<file path="config.mk">
export PLATFORM = asap7
export DESIGN_NAME = mem_arbiter
export DESIGN_NICKNAME = d
export VERILOG_FILES = /design/src/rtl/mem_arb_pkg.sv /design/src/rtl/mem_arb_sel.sv /design/src/rtl/mem_arbiter.sv
export SDC_FILE = /design/constraint.sdc
export NUM_CORES = 1
export LEC_CHECK = 0
export BUFFER_PORTS_ARGS = -buffer_cell BUFx3_ASAP7_75t_R
export CAP_MARGIN = 20
export CORE_UTILIZATION = 40
export CORNER = TC
export DETAILED_ROUTE_END_ITERATION = 8
export GPL_ROUTABILITY_DRIVEN = 0
export PLACE_DENSITY = 0.67
export REMOVE_ABC_BUFFERS = 1
export SKIP_LAST_GASP = 1
export SLEW_MARGIN = 20
export SYNTH_ARGS = -nofsm -noshare
export SYNTH_HDL_FRONTEND = slang
export SYNTH_HIERARCHICAL = 1
export SYNTH_MINIMUM_KEEP_SIZE = 0
export SYNTH_SLANG_ARGS = --single-unit
</file>
<file path="constraint.sdc">
# times in ps, capacitances in fF
create_clock -name clk -period 310 [get_ports clk]
set_input_delay 46.5 -clock clk [delete_from_list [all_inputs] [get_ports clk]]
set_output_delay 46.5 -clock clk [all_outputs]
set_load 0.5 [all_outputs]
</file>
<file path="src/rtl/mem_arb_pkg.sv">
// Shared types and constants for the two-port round-robin memory arbiter.
package mem_arb_pkg;

  localparam int DATA_WIDTH_DEF = 8;
  localparam int ADDR_WIDTH_DEF = 8;
  localparam int HOLD_CNT_W     = 4;

  typedef enum logic [1:0] {
    IDLE  = 2'd0,
    OWN_A = 2'd1,
    OWN_B = 2'd2
  } state_e;

endpackage

</file>
<file path="src/rtl/mem_arb_sel.sv">
// Ownership FSM: round-robin pointer plus hold counter that bounds one side's
// tenure while the other side is waiting.
module mem_arb_sel
  import mem_arb_pkg::*;
#(
  parameter int MAX_HOLD = 4
) (
  input  logic clk,
  input  logic rst_n,
  input  logic a_req,
  input  logic b_req,
  input  logic a_acc,
  input  logic b_acc,
  output logic a_gnt,
  output logic b_gnt
);

  localparam logic [HOLD_CNT_W-1:0] HOLD_LAST = HOLD_CNT_W'(MAX_HOLD - 1);
  localparam logic [HOLD_CNT_W-1:0] HOLD_ONE  = HOLD_CNT_W'(1);

  state_e                r_state, w_state_nxt;
  logic                  r_prio_b, w_prio_b_nxt;
  logic [HOLD_CNT_W-1:0] r_hold, w_hold_nxt;

  // Next-state, priority and hold-count decision.
  always_comb begin
    w_state_nxt  = r_state;
    w_prio_b_nxt = r_prio_b;
    w_hold_nxt   = r_hold;
    case (r_state)
      IDLE: begin
        if (a_req && b_req) w_state_nxt = r_prio_b ? OWN_B : OWN_A;
        else if (a_req)     w_state_nxt = OWN_A;
        else if (b_req)     w_state_nxt = OWN_B;
        else                w_state_nxt = IDLE;
      end
      OWN_A: begin
        if (!a_req)      w_state_nxt = b_req ? OWN_B : IDLE;
        else if (!b_req) w_hold_nxt = '0;
        else if (a_acc) begin
          // The MAX_HOLD-th accept is also the handover edge, so no cycle is idle.
          if (r_hold == HOLD_LAST) w_state_nxt = OWN_B;
          else                     w_hold_nxt  = r_hold + HOLD_ONE;
        end else begin
          w_hold_nxt = r_hold;
        end
      end
      OWN_B: begin
        if (!b_req)      w_state_nxt = a_req ? OWN_A : IDLE;
        else if (!a_req) w_hold_nxt = '0;
        else if (b_acc) begin
          if (r_hold == HOLD_LAST) w_state_nxt = OWN_A;
          else                     w_hold_nxt  = r_hold + HOLD_ONE;
        end else begin
          w_hold_nxt = r_hold;
        end
      end
      default: w_state_nxt = IDLE;
    endcase
    if (w_state_nxt != r_state) begin
      w_hold_nxt = '0;
      if (w_state_nxt == OWN_A)      w_prio_b_nxt = 1'b1;
      else if (w_state_nxt == OWN_B) w_prio_b_nxt = 1'b0;
      else                           w_prio_b_nxt = r_prio_b;
    end else begin
      w_prio_b_nxt = r_prio_b;
    end
  end

  // State, pointer and counter registers.
  always_ff @(posedge clk or negedge rst_n) begin
    if (!rst_n) begin
      r_state  <= IDLE;
      r_prio_b <= 1'b0;
      r_hold   <= '0;
    end else begin
      r_state  <= w_state_nxt;
      r_prio_b <= w_prio_b_nxt;
      r_hold   <= w_hold_nxt;
    end
  end

  assign a_gnt = (r_state == OWN_A);
  assign b_gnt = (r_state == OWN_B);

endmodule

</file>
<file path="src/rtl/mem_arbiter.sv">
// Two-requester round-robin front end for a sync-write / async-read memory.
// Optional MEM_ARB_STATS_EN adds per-requester accepted-command counters.
module mem_arbiter
  import mem_arb_pkg::*;
#(
  parameter int DATA_WIDTH = DATA_WIDTH_DEF,
  parameter int ADDR_WIDTH = ADDR_WIDTH_DEF,
  parameter int MAX_HOLD   = 4
) (
  input  logic                  clk,
  input  logic                  rst_n,
  input  logic                  a_req,
  input  logic                  a_we,
  input  logic [ADDR_WIDTH-1:0] a_addr,
  input  logic [DATA_WIDTH-1:0] a_wdata,
  output logic                  a_gnt,
  output logic [DATA_WIDTH-1:0] a_rdata,
  output logic                  a_rvalid,
  input  logic                  b_req,
  input  logic                  b_we,
  input  logic [ADDR_WIDTH-1:0] b_addr,
  input  logic [DATA_WIDTH-1:0] b_wdata,
  output logic                  b_gnt,
  output logic [DATA_WIDTH-1:0] b_rdata,
  output logic                  b_rvalid,
  output logic                  mem_write_enable,
  output logic [ADDR_WIDTH-1:0] mem_wr_addr,
  output logic [DATA_WIDTH-1:0] mem_data_in,
  output logic [ADDR_WIDTH-1:0] mem_rd_add,
  input  logic [DATA_WIDTH-1:0] mem_data_out
`ifdef MEM_ARB_STATS_EN
  ,
  input  logic                  stats_clr,
  output logic [15:0]           a_count,
  output logic [15:0]           b_count
`endif
);

  logic                  w_a_acc, w_b_acc, w_acc, w_we, w_wr;
  logic [ADDR_WIDTH-1:0] w_addr;
  logic [DATA_WIDTH-1:0] w_wdata;

  logic                  r_we;
  logic [ADDR_WIDTH-1:0] r_wr_addr, r_rd_add;
  logic [DATA_WIDTH-1:0] r_wdata, r_a_rdata, r_b_rdata;
  logic                  r_rpend_a, r_rpend_b, r_a_rvalid, r_b_rvalid;

  assign w_a_acc = a_req && a_gnt;
  assign w_b_acc = b_req && b_gnt;
  assign w_acc   = w_a_acc || w_b_acc;
  assign w_we    = w_a_acc ? a_we    : b_we;
  assign w_addr  = w_a_acc ? a_addr  : b_addr;
  assign w_wdata = w_a_acc ? a_wdata : b_wdata;
  assign w_wr    = w_acc && w_we;

  mem_arb_sel #(.MAX_HOLD(MAX_HOLD)) u_sel (
    .clk   (clk),
    .rst_n (rst_n),
    .a_req (a_req),
    .b_req (b_req),
    .a_acc (w_a_acc),
    .b_acc (w_b_acc),
    .a_gnt (a_gnt),
    .b_gnt (b_gnt)
  );

  // Write port: one-cycle pulse, address/data zeroed when idle.
  always_ff @(posedge clk or negedge rst_n) begin
    if (!rst_n) begin
      r_we      <= 1'b0;
      r_wr_addr <= '0;
      r_wdata   <= '0;
    end else begin
      r_we      <= w_wr;
      r_wr_addr <= w_wr ? w_addr  : '0;
      r_wdata   <= w_wr ? w_wdata : '0;
    end
  end

  // Read address stage then data capture; memory output is sampled one cycle after accept.
  always_ff @(posedge clk or negedge rst_n) begin
    if (!rst_n) begin
      r_rd_add   <= '0;
      r_rpend_a  <= 1'b0;
      r_rpend_b  <= 1'b0;
      r_a_rvalid <= 1'b0;
      r_b_rvalid <= 1'b0;
      r_a_rdata  <= '0;
      r_b_rdata  <= '0;
    end else begin
      if (w_acc && !w_we) r_rd_add <= w_addr;
      r_rpend_a  <= w_a_acc && !a_we;
      r_rpend_b  <= w_b_acc && !b_we;
      r_a_rvalid <= r_rpend_a;
      r_b_rvalid <= r_rpend_b;
      if (r_rpend_a) r_a_rdata <= mem_data_out;
      if (r_rpend_b) r_b_rdata <= mem_data_out;
    end
  end

  assign mem_write_enable = r_we;
  assign mem_wr_addr      = r_wr_addr;
  assign mem_data_in      = r_wdata;
  assign mem_rd_add       = r_rd_add;
  assign a_rdata          = r_a_rdata;
  assign b_rdata          = r_b_rdata;
  assign a_rvalid         = r_a_rvalid;
  assign b_rvalid         = r_b_rvalid;

`ifdef MEM_ARB_STATS_EN
  logic [15:0] r_a_count, r_b_count;

  // Saturating accept counters; clear wins over increment.
  always_ff @(posedge clk or negedge rst_n) begin
    if (!rst_n) begin
      r_a_count <= 16'h0000;
      r_b_count <= 16'h0000;
    end else if (stats_clr) begin
      r_a_count <= 16'h0000;
      r_b_count <= 16'h0000;
    end else begin
      if (w_a_acc && (r_a_count != 16'hFFFF)) r_a_count <= r_a_count + 16'h0001;
      if (w_b_acc && (r_b_count != 16'hFFFF)) r_b_count <= r_b_count + 16'h0001;
    end
  end

  assign a_count = r_a_count;
  assign b_count = r_b_count;
`endif

endmodule

</file>
Word level (Yosys, flattened, before mapping)
Cells that the tools add are included.
Widths: inputs -> output; s select.
- flip-flop bits (word level): 52
- latch bits: 0
- RAM bits: 0
- memory bits (read-only): 0
- bits of input ports: 46
- output and inout port bits: 45
- logic and storage cells: 70
- memories kept: 0
- $add $sub $neg: 1
- multipliers: 0
- divide/modulo/power cells: 0
- magnitude comparators: 0
- equality and inequality tests: 10
- shifts and indexed selects: 0
- multiplexer cells: 30
- bitwise gates (word level): 0
- reductions and logical operators: 16
- operators by type and width (kind ; number):
    $mux 4 ; 8
    $mux 8 ; 4
    $mux 2 ; 12
    $ne 4x2->1 const B ; 2
    $pmux 4 s2 ; 1
    $logic_and 1x1->1 ; 7
    $ne 3x2->1 const B ; 2
    $pmux 2 s3 ; 1
    $reduce_and 5->1 ; 1
    $add 4x1->4 const B ; 1
    $eq 2x1->1 const B ; 2
    $eq 2x2->1 const B ; 2
    $eq 4x2->1 const B ; 1
    $mux 1 ; 4
    $logic_not 1->1 ; 3
    $reduce_bool 3->1 ; 1
    $logic_not 2->1 ; 1
    $ne 2x2->1 ; 1
    $reduce_and 2->1 ; 1
    $reduce_bool 2->1 ; 1
    $logic_or 1x1->1 ; 1

Depth between registers and ports, before layout
Gate-level depths: netlist (run 1).
- word-level depth: 9
- mapped depth: 12

Cells and area by module
Netlist (run 1), hierarchy kept.
- modules (own cells, without submodules) (module ; instances ; cells an instance ; area an instance (µm²) ; sequential area each (µm²)):
    mem_arbiter ; 1 ; 227 ; 32.251 ; 17.059
    mem_arb_sel ; 1 ; 73 ; 8.500 ; 2.654

Worst setup path after synthesis (run 1)
No wires, ideal clock.
- kind: register to register
- from: register u_sel.r_state[0]
- to: register u_sel.r_hold[3]
- data arrival time: 341.5 ps
- required time: 301.3 ps
- setup slack: -40.2 ps
- cell stages (with the launch flop): 13
- period minus slack after synthesis: 350.2 ps
- path through: DFFASRHQNx1 -> BUFx3 -> INVx1 -> NAND2x1 -> INVx1 -> BUFx6f -> NAND2x2 -> INVx6 -> INVx1 -> OR5x1 -> OA33x2 -> AND4x2 -> AO32x1
- word-level cells in the longest chain between the ends: 9
- elaborated cells between the ends (all ways): 23
- classes of those cells: eq/ne (7); mux (11); reduce/logical (5)
- RTL lines (what ; RTL line ; text):
    start, declared ; mem_arb_sel.sv:21 ; state_e r_state, w_state_nxt;
    start signal, assigned ; mem_arb_sel.sv:77 ; r_state <= w_state_nxt;
    $eq 2x1->1 * ; mem_arb_sel.sv:83 ; assign a_gnt = (r_state == OWN_A);
    named net a_gnt ; mem_arbiter.sv:16 ; output logic a_gnt,
    $logic_and 1x1->1 * ; mem_arbiter.sv:48 ; assign w_a_acc = a_req && a_gnt;
    named net w_a_acc ; mem_arbiter.sv:39 ; logic w_a_acc, w_b_acc, w_acc, w_we, w_wr;
    $mux 2 ; mem_arb_sel.sv:40 ; else if (a_acc) begin
    $mux 2 ; mem_arb_sel.sv:39 ; else if (!b_req) w_hold_nxt = '0;
    $mux 2 ; mem_arb_sel.sv:38 ; if (!a_req) w_state_nxt = b_req ? OWN_B : IDLE;
    $pmux 2 s3 ; mem_arb_sel.sv:30 ; case (r_state)
    $ne 2x2->1 ; mem_arb_sel.sv:60 ; if (w_state_nxt != r_state) begin
    $ne 4x2->1 (no source line) (tied with other cells) ; - ;
    $reduce_and 5->1 (no source line) ; - ;
    end signal, assigned ; mem_arb_sel.sv:79 ; r_hold <= w_hold_nxt;
    end, declared ; mem_arb_sel.sv:23 ; logic [HOLD_CNT_W-1:0] r_hold, w_hold_nxt;
Mark *: on every way through the listed nets, which the timed path passes. The rest lies on a longest branch.
A chain may end at the register's enable or synchronous reset.

Final worst setup path (run 1)
- from: register u_sel.r_state[0]
- to: register u_sel.r_hold[3]
- word-level cells in the longest chain between the ends: 9
- elaborated cells between the ends (all ways): 23
- classes of those cells: eq/ne (7); mux (11); reduce/logical (5)
- RTL lines (what ; RTL line):
    $eq 2x1->1 * ; mem_arb_sel.sv:83
    $logic_and 1x1->1 * ; mem_arbiter.sv:48
    named net w_a_acc ; mem_arbiter.sv:39
    $mux 2 ; mem_arb_sel.sv:40
    $mux 2 ; mem_arb_sel.sv:39
    $mux 2 ; mem_arb_sel.sv:38
    $pmux 2 s3 ; mem_arb_sel.sv:30
    $ne 2x2->1 ; mem_arb_sel.sv:60
    $ne 4x2->1 (no source line) (tied with other cells) ; -
    $reduce_and 5->1 (no source line) ; -
Marks and branches as above.

==> results of run 1 <==
==> through the flow <==
stage                     instances  TNS, ps  hold WS, ps
after detailed placement        508        0         70.5
after global placement          508        0         70.2
final                           526        0         2.07
after floorplan                 333    -2337         25.3
after CTS                       525        0         1.65
after global routing            526   -0.596        0.207
==> state kept, by name, indices dropped and copies added, names as in the netlist <==
name / flops
u_sel/r_prio_b: 1
mem_write_enable: 1
u_sel/r_state: 2
r_rpend_a: 1
mem_wr_addr: 8
u_sel/r_hold: 4
mem_data_in: 8
mem_rd_add: 8
r_rpend_b: 1
b_rdata: 8
a_rvalid: 1
b_rvalid: 1
a_rdata: 8
==> final cells by class <==
| type | count | area share [%] |
|---|---|---|
| timing repair buffer | 112 | 18.1 |
| clock buffer | 6 | 1.05 |
| tie | 52 | 4.21 |
| inverter | 61 | 5.10 |
| sequential | 52 | 36.5 |
| multi-input combinational | 168 | 30.9 |
| tap | 74 | 3.99 |
| clock inverter | 1 | 0.162 |
==> timing repair <==
action | in CTS | in global routing
gates resized for setup | 0 | 2
endpoints found under the setup margin | 11 | 19
endpoints found under the hold margin | 16 | 0
setup buffers | 2 | 1
pin swaps | 1 | 2
cloned | 0 | 0
hold buffers | 8 | 0
==> where the power goes <==
part | total (mW) | switching, mW | internal [mW] | leakage (nW)
Sequential | 0.278 | 0.0305 | 0.247 | 8.36
Combinational | 0.397 | 0.169 | 0.228 | 31.9
Clock | 0.0938 | 0.0620 | 0.0318 | 0.750
==> how the worst max path moves through the flow <==
stage | startpoint | endpoint | slack, ps | cells past startpoint
floorplan | u_sel/r_state[0] | u_sel/r_hold[3] | -142 | 10
global placement | u_sel/r_state[0] | mem_data_in[7] | 7 | 7
detailed placement | u_sel/r_state[0] | u_sel/r_hold[3] | 5 | 10
CTS | u_sel/r_state[0] | u_sel/r_hold[3] | 2 | 10
global route | u_sel/r_state[0] | mem_rd_add[2] | -0.6 | 7
finish | u_sel/r_state[0] | u_sel/r_hold[3] | 10 | 10
==> cells by family after synthesis <==
group / Yosys count / share of synthesized area (%)
buffers and inverters: 78 / 10.4
other: 2 / 0.215
and+or+nand+nor: 96 / 23.0
DFF: 52 / 48.4
AOI/OAI and AO/OA: 72 / 18.0
==> placed cells by master (no fill, tap or decap), drive strengths merged, types with 2 or more instances in the layout <==
cell and count:
BUF 118, INV 62, DFFASRHQN 52, TIEHI 52, AO21 43, AND2 35
AND3 22, NAND2 11, OAI21 9, OR4 9, OR3 9, OA211 9
OA21 5, NOR2 4, AND4 2, OR5 2, OA22 2
==> critical path: cells and delay by family, from the launching register on <==
kind,cells,cell delay (ps)
buf+inv,4,50
simple gates,4,104
flops,1,69
compound gates,2,78
==> layer usage <==
metal	vias to the layer above	global-route usage, %	routed length [um]
M1	1222	-	-
M5	0	2.38	38
M3	204	14.7	413
M4	48	2.05	79
M6	0	0	0
M7	-	0	0
M2	1650	17.4	333
==> metrics.md, run 1 <==
| Metric | Value |
|---|---|
| Clock Path Buffers | 2 |
| Clock root cell | BUFx2 |
| Final hold violation count | 0 |
| Async SR Flop Fraction | 100% |
| Die Ht | 12.1 um |
| Crit path top cell by count | INVx1 |
| Worst reg2reg startpoint | u_sel/r_state[0] |
| Die area | 146 um2 |
| Worst-path clk slew | 45 ps |
| Sequential Area | 19.7 um2 |
| Worst setup path class | flip-flop to flip-flop |
| Core area | 100 um2 |
| FILL cells | 560 |
| Clock skew | 5.11 ps |
| Vias per std cell | 5.94 |
| Most common cell in the netlist | INVx1 |
| Flop-to-flop setup slack | 10 ps |
| I/O Buffers | 90 |
| Share of layout cells above drive strength 1 | 40.0% |
| DP HPWL | 665 um |
| Unique masters post-synth | 30 |
| CP Cell Sequence | INVx1, NAND2x1, INVx2, NAND2x2, INVx6, INVx1, OR5x1, OA33x2, AND4x2, AO32x1 |
| Pin count of the biggest net entering global routing | 53 |
| Synth cell count leaders | 60 x INVx1, 52 x DFFASRHQNx1, 42 x AO21x1 |
| Cells after Synth | 300 |
| Tmin final | 300 ps |
| Cell Rows | 37 |
| Top-Level Pins | 91 |
| Max cap viols | 0 |
| Predominant post-synthesis flop cell | DFFASRHQNx1 |
| Starting Density | 40.6% |
| Worst path slowest cell | DFFASRHQNx1 |
| Total gr overflow | 0 |
| Drt first-iter violations | 63 |
| N_diodes | 0 |
| Top cell type's share of synthesized area | 48.4% |
| Placed inst area | 52.5 um2 |
| Slew HR | 47.5% |
| Die width | 12.1 um |
| Final setup fails | 0 |
| Worst setup margin | 10.1 ps |
| Nets | 498 |
| Total CTS buffers | 5 |
| Worst VDD drop | 0.00485 V |
| Synth warn | 33 |
| Antenna viol nets, final | 0 |
| Placement-stage worst setup slack | 4.76 ps |
| Routed wire length per instance | 1.64 um |
| Fin util | 53.9% |
| Worst skew pair latency | 57 ps |
| Crit Path Max Fanout | 4 |
| Area Overhead vs Synth | 32.7% |
| Most area-consuming cells after synthesis | DFFASRHQNx1 48%, AO21x1 9.0%, INVx1 6.4% |
| First-pass GRT wire length | 1440 um |
| Final slew viol count | 0 |
| Post-synthesis register bit count | 52 |
| Required @ worst endpoint | 370 ps |
| Power density over the cells | 14,200 nW/um2 |
| Post-synthesis sequential area ratio | 48.4% |
| TritonRoute pass-1 iters | 3 |
| Synthesized cell area | 40.8 um2 |
| Status | completed |
| H-tree levels | 2 |
| DRC Markers | 0 |
| Slowest cell delay on critical path | 69 ps |
| Multi-input logic area | 16.7 um2 |
| CTS sink count | 52 |
| All-Layer GR Usage | 7.43% |
| Synth area leader | DFFASRHQNx1 |
| Crit path capture type | flip-flop |
| Arrival @ worst endpoint | 360 ps |
| Syn_area_per_cell | 0.136 um2 |
| Vias in the first global route | 2,992 |
| CTS tree | built |
| Period utilization | 96.8% |
| Max Freq | 3330 MHz |
| Hold Path Class | input port to asynchronous set/reset pin |
| Final Power | 768 uW |
| Worst setup SP type | flip-flop |
| Worst Tran Pin Value | 168 ps |
| RSZ-0062 raised after global routing | true |
| Reg-to-reg endpoint | u_sel/r_hold[3] |
| FF-to-FF path depth | 10 |
| Post-Route WL | 864 um |
| Via Count | 3,124 |
| Final Cell Area | 54.1 um2 |
| Lkg Pwr | 41.0 nW |
Power figures use the tool's default switching activity.
==> inputs of run 2 (changes only) <==
Settings changed: CTS_BUF_LIST set to BUFx4_ASAP7_75t_R.
==> metrics.md, run 2 (synthesized netlist as in run 1, its figures left out) <==
| Metric | Value |
|---|---|
| Area Overhead vs Synth | 31.2% |
| Crit path capture type | flip-flop |
| Arrival @ worst endpoint | 356 ps |
| Max cap viols | 0 |
| N_diodes | 0 |
| Placed inst area | 52.5 um2 |
| Worst-path clk slew | 27 ps |
| Worst setup SP type | flip-flop |
| Max Freq | 3330 MHz |
| Clock skew | 3.20 ps |
| Total gr overflow | 0 |
| Share of layout cells above drive strength 1 | 39.0% |
| DP HPWL | 665 um |
| Required @ worst endpoint | 366 ps |
| CTS tree | built |
| Worst Tran Pin Value | 164 ps |
| Starting Density | 40.6% |
| Hold Path Class | input port to flip-flop |
| All-Layer GR Usage | 7.38% |
| I/O Buffers | 90 |
| Vias per std cell | 5.90 |
| Die Ht | 12.1 um |
| Total CTS buffers | 5 |
| Drt first-iter violations | 72 |
| Placement-stage worst setup slack | 4.76 ps |
| Core area | 100 um2 |
| Worst setup margin | 10.0 ps |
| Worst hold path cell count | 2 |
| Die width | 12.1 um |
| Via Count | 3,057 |
| Worst Hold Slack | 3.54 ps |
| First-pass GRT wire length | 1420 um |
| Clock Path Buffers | 2 |
| Crit Path Max Fanout | 4 |
| Period utilization | 96.8% |
| Clock root cell | BUFx4 |
| Worst setup path class | flip-flop to flip-flop |
| Antenna viol nets, final | 0 |
| FF-to-FF path depth | 10 |
| Flop-to-flop setup slack | 10 ps |
| Worst Hold Launch | mem_data_out[4] |
| CTS sink count | 52 |
| Final setup fails | 0 |
| Post-Route WL | 860 um |
| Top-Level Pins | 91 |
| Power density over the cells | 14,400 nW/um2 |
| Final hold violation count | 0 |
| Post-CTS Hold Buffers | 0 |
| Slew HR | 48.8% |
| Worst skew pair latency | 58 ps |
| Tmin final | 300 ps |
| Setup TNS | 0 ps |
| Routed wire length per instance | 1.66 um |
| Leading cell types in the layout, fill and taps excluded | 102 x BUFx3, 59 x INVx1, 52 x DFFASRHQNx1, 52 x TIEHIx1, 42 x AO21x1 |
| Worst VDD drop | 0.00509 V |
| H-tree levels | 2 |
| Cell Rows | 37 |
| Endpoint of the worst hold path | a_rdata[4] |
| Reg-to-reg endpoint | u_sel/r_hold[3] |
| TritonRoute pass-1 iters | 3 |
| Nets | 490 |
| DRC Markers | 0 |
| Die area | 146 um2 |
| Worst reg2reg startpoint | u_sel/r_state[0] |
| Vias in the first global route | 2,955 |
| Final slew viol count | 0 |
| Commonest non-fill, non-tap cell in the layout | BUFx3 |
| Pin count of the biggest net entering global routing | 53 |
| Lkg Pwr | 40.4 nW |
| Final Cell Area | 53.5 um2 |
| Status | completed |
run 2: how the worst max path moves through the flow:
| stage | start | end | cells after the start |
|---|---|---|---|
| CTS | u_sel/r_state[1] | mem_data_in[7] | 6 |
| global route | u_sel/r_state[0] | u_sel/r_hold[3] | 10 |
| floorplan | u_sel/r_state[0] | u_sel/r_hold[3] | 10 |
| finish | u_sel/r_state[0] | u_sel/r_hold[3] | 10 |
| detailed placement | u_sel/r_state[0] | u_sel/r_hold[3] | 10 |
| global placement | u_sel/r_state[0] | mem_data_in[7] | 7 |
run 2: critical path, stage by stage, from the launching register on:
cell	delay, ps
DFFASRHQNx1	64
INVx1	18
NAND2x1	15
INVx2	14
NAND2x2	14
INVx6	9
INVx1	8
OR5x1	49
OA33x2	48
AND4x2	26
AO32x1	30
run 2: power by group:
group	internal (mW)	switching, mW
sequential	0.248	0.0305
clock	0.0320	0.0617
combinational	0.226	0.168
run 2: stage by stage:
| step | total power [mW] | utilization [%] | cells |
|---|---|---|---|
| after CTS | 0.766 | 52.9 | 515 |
| final | 0.767 | 53.3 | 518 |
| after floorplan | 0.520 | - | 333 |
| after global placement | 0.673 | 52.3 | 508 |
| after detailed placement | 0.676 | 52.3 | 508 |
| after global routing | 0.800 | 53.3 | 518 |
run 2: layer usage:
layer / track usage (%) / vias to the layer above / wire, um
M7: 0 / - / 0
M6: 0 / 0 / 0
M5: 2.60 / 0 / 39
M4: 1.95 / 48 / 71
M3: 14.6 / 190 / 408
M2: 17.2 / 1613 / 341
M1: - / 1206 / -
run 2: area by class of cell:
| cell class | count | area, um2 |
|---|---|---|
| fillers | 565 | 46.9 |
| flip-flops and latches | 52 | 19.7 |
| multi-input cells | 168 | 16.7 |
| repair buffers | 104 | 9.21 |
| inverters | 61 | 2.76 |
| tie cells | 52 | 2.27 |
| well taps | 74 | 2.16 |
| clock buffers | 5 | 0.510 |
| clock inverters | 2 | 0.146 |
run 2: timing repair:
item,CTS,global route
setup buffers,0,3
setup endpoints to repair,0,26
gates resized for setup,0,1
==> inputs of run 3 (changes only) <==
Settings changed: ABC_AREA set to 1.
==> metrics.md, run 3 <==
| Metric | Value |
|---|---|
| Status | completed |
| Worst skew pair latency | 57 ps |
| Power density over the cells | 14,800 nW/um2 |
| Cells after Synth | 316 |
| Synthesized cell area | 42.1 um2 |
| Starting Density | 41.3% |
| Lkg Pwr | 40.2 nW |
| FILL cells | 558 |
| Worst VDD drop | 0.00450 V |
| I/O Buffers | 90 |
| Post-synthesis sequential area ratio | 46.9% |
| Non-filler instance count after layout | 540 |
| Crit path capture type | flip-flop |
| Total CTS buffers | 5 |
| CP Cell Sequence | INVx4, BUFx3, NOR2x2, NAND2x1, INVx1, AND2x2, NAND2x1, AND2x2, INVx2, AOI21x1, OAI21x1, NOR2x1 |
| Predominant post-synthesis flop cell | DFFASRHQNx1 |
| Sw power | 317 uW |
| Period utilization | 96.4% |
| Logic pwr share | 54.1% |
| Tmin final | 299 ps |
| First-pass GRT wire length | 1350 um |
| Internal power | 498 uW |
| Worst Tran Pin Value | 159 ps |
| Sw frac | 38.9% |
| Worst path slowest cell | DFFASRHQNx1 |
| CTS tree | built |
| Worst path top cell family by delay | simple AND/OR/NAND/NOR gates |
| Async SR Flop Fraction | 100% |
| Post-Route WL | 806 um |
| Final hold violation count | 0 |
| Multi-input logic area | 18.1 um2 |
| Cell Rows | 37 |
| M3 Wirelength | 384 um |
| Antenna viol nets, final | 0 |
| Worst setup path class | flip-flop to flip-flop |
| Final Cell Area | 55.1 um2 |
| Synth cell count leaders | 68 x INVx1, 52 x DFFASRHQNx1, 44 x NOR2x1 |
| Most common cell in the netlist | INVx1 |
| Drt first-iter violations | 30 |
| Clock Path Buffers | 2 |
| Final slew viol count | 0 |
| Worst Hold Launch | mem_data_out[3] |
| N_diodes | 0 |
| Routed wire length per instance | 1.49 um |
| Core area | 102 um2 |
| Top cell type's share of synthesized area | 46.9% |
| Sequential Area | 19.7 um2 |
| Commonest non-fill, non-tap cell in the layout | BUFx3 |
| Die width | 12.3 um |
| Final Power | 815 uW |
| Required @ worst endpoint | 350 ps |
| Slew HR | 50.2% |
| Most area-consuming cells after synthesis | DFFASRHQNx1 47%, NOR2x1 9.2%, INVx1 7.1% |
| Worst setup SP type | flip-flop |
| Post-synthesis register bit count | 52 |
| All-Layer GR Usage | 6.89% |
| Clock root cell | BUFx4 |
| DP HPWL | 648 um |
| Worst Setup SP | u_sel/r_state[0] |
| Placed inst area | 54.3 um2 |
| Clk network pwr share | 10.9% |
| Synth warn | 33 |
| M2 WL | 297 um |
| Vias in the first global route | 3,033 |
| Worst-path clk slew | 26 ps |
| Vias per std cell | 5.44 |
| Flop-to-flop setup slack | 11 ps |
| Dpl cells | 531 |
| Hold Path Class | input port to flip-flop |
| Max Freq | 3350 MHz |
| Unique masters post-synth | 25 |
| Clock skew | 3.16 ps |
| Crit Path Max Fanout | 4 |
| Syn_area_per_cell | 0.133 um2 |
| DRC Markers | 0 |
| CP Buf/Inv Count | 4 |
| Via Count | 2,940 |
| H-tree levels | 2 |
| Max cap viols | 0 |
| DR WL M4 | 72 um |
| CTS sink count | 52 |
| Pin count of the biggest net entering global routing | 53 |
| Final setup fails | 0 |
| Die area | 150 um2 |
| TritonRoute pass-1 iters | 3 |
| Sequential share of power | 35.0% |
| Die Ht | 12.3 um |
| Leading cell types in the layout, fill and taps excluded | 99 x BUFx3, 68 x INVx1, 52 x DFFASRHQNx1, 52 x TIEHIx1, 44 x NOR2x1 |
| Total gr overflow | 0 |
| CTS resizes | 0 |
| Slowest cell delay on critical path | 75 ps |
| Arrival @ worst endpoint | 339 ps |
| Top-Level Pins | 91 |
| Share of layout cells above drive strength 1 | 33.3% |
| Nets | 513 |
| Area Overhead vs Synth | 31.0% |
| Synth area leader | DFFASRHQNx1 |
| Worst reg2reg startpoint | u_sel/r_state[0] |
## run 3: worst paths after layout
kind,end,cells after the start
setup reg to reg,u_sel/r_hold[0],12
max in group asynchronous,b_rdata[0],1
hold / removal,a_rdata[3],2
min in group asynchronous,mem_rd_add[4],1
hold reg to reg,mem_rd_add[7],3
setup / recovery,u_sel/r_hold[0],12
## run 3: layout make-up
| class | instances | share of cell area (%) |
|---|---|---|
| Inverter | 74 | 6.09 |
| Clock buffer | 5 | 0.926 |
| Tap cell | 74 | 3.92 |
| Tie cell | 52 | 4.13 |
| Sequential cell | 52 | 35.8 |
| Multi-Input combinational cell | 180 | 32.8 |
| Clock inverter | 1 | 0.132 |
| Timing Repair Buffer | 102 | 16.2 |
## run 3: cells by family (layout without fill, tap and decap cells)
| family | count (synthesis) | in the layout | synth area share [%] |
|---|---|---|---|
| flip-flops | 52 | 52 | 46.9 |
| buffers and inverters | 82 | 182 | 9.98 |
| other | 2 | 52 | 0.208 |
| XOR/XNOR | 2 | 2 | 0.763 |
| AO/OA/AOI/OAI | 67 | 67 | 16.4 |
| AND/OR/NAND/NOR | 111 | 111 | 25.8 |
## run 3: power groups by stage
stage	Sequential (mW)	Clock, mW	Combinational (mW)
after floorplan	0.294	0	0.281
after global placement	0.290	0	0.439
final	0.285	0.0885	0.442
after CTS	0.286	0.0908	0.444
after global routing	0.289	0.0958	0.467
after detailed placement	0.291	0	0.442
## run 3: timing repair
action,in CTS,in global routing
hold buffers,2,0
setup buffers,0,1
endpoints found under the hold margin,2,0
endpoints found under the setup margin,0,5
## run 3: worst register-to-register path, stage delays in order, from the launching register on
cell	delay, ps
DFFASRHQNx1	75
INVx4	15
BUFx3	23
NOR2x2	11
NAND2x1	14
INVx1	13
AND2x2	21
NAND2x1	17
AND2x2	28
INVx2	11
AOI21x1	14
OAI21x1	24
NOR2x1	15
## run 3: metal layers
| metal | part of all wire (%) | vias to the layer above | GRT usage, % |
|---|---|---|---|
| M6 | 0 | 0 | 0 |
| M5 | 6.3 | 0 | 3.43 |
| M7 | 0 | - | 0 |
| M2 | 37 | 1545 | 14.7 |
| M1 | - | 1190 | - |
| M3 | 48 | 158 | 13.6 |
| M4 | 8.9 | 47 | 2.17 |
## run 3: metrics by stage
step | setup TNS, ps | setup slack [ps] | hold slack (ps) | util [%]
4_1_cts | 0 | 7.38 | 3.80 | 54.0
3_5_place_dp | 0 | 9.51 | 62.2 | 53.2
5_1_grt | -0.254 | -0.254 | 1.80 | 54.0
3_3_place_gp | 0 | 15.2 | 61.9 | 53.2
6_report | 0 | 11.2 | 5.17 | 54.0
2_1_floorplan | -2099 | -101 | 25.3 | -
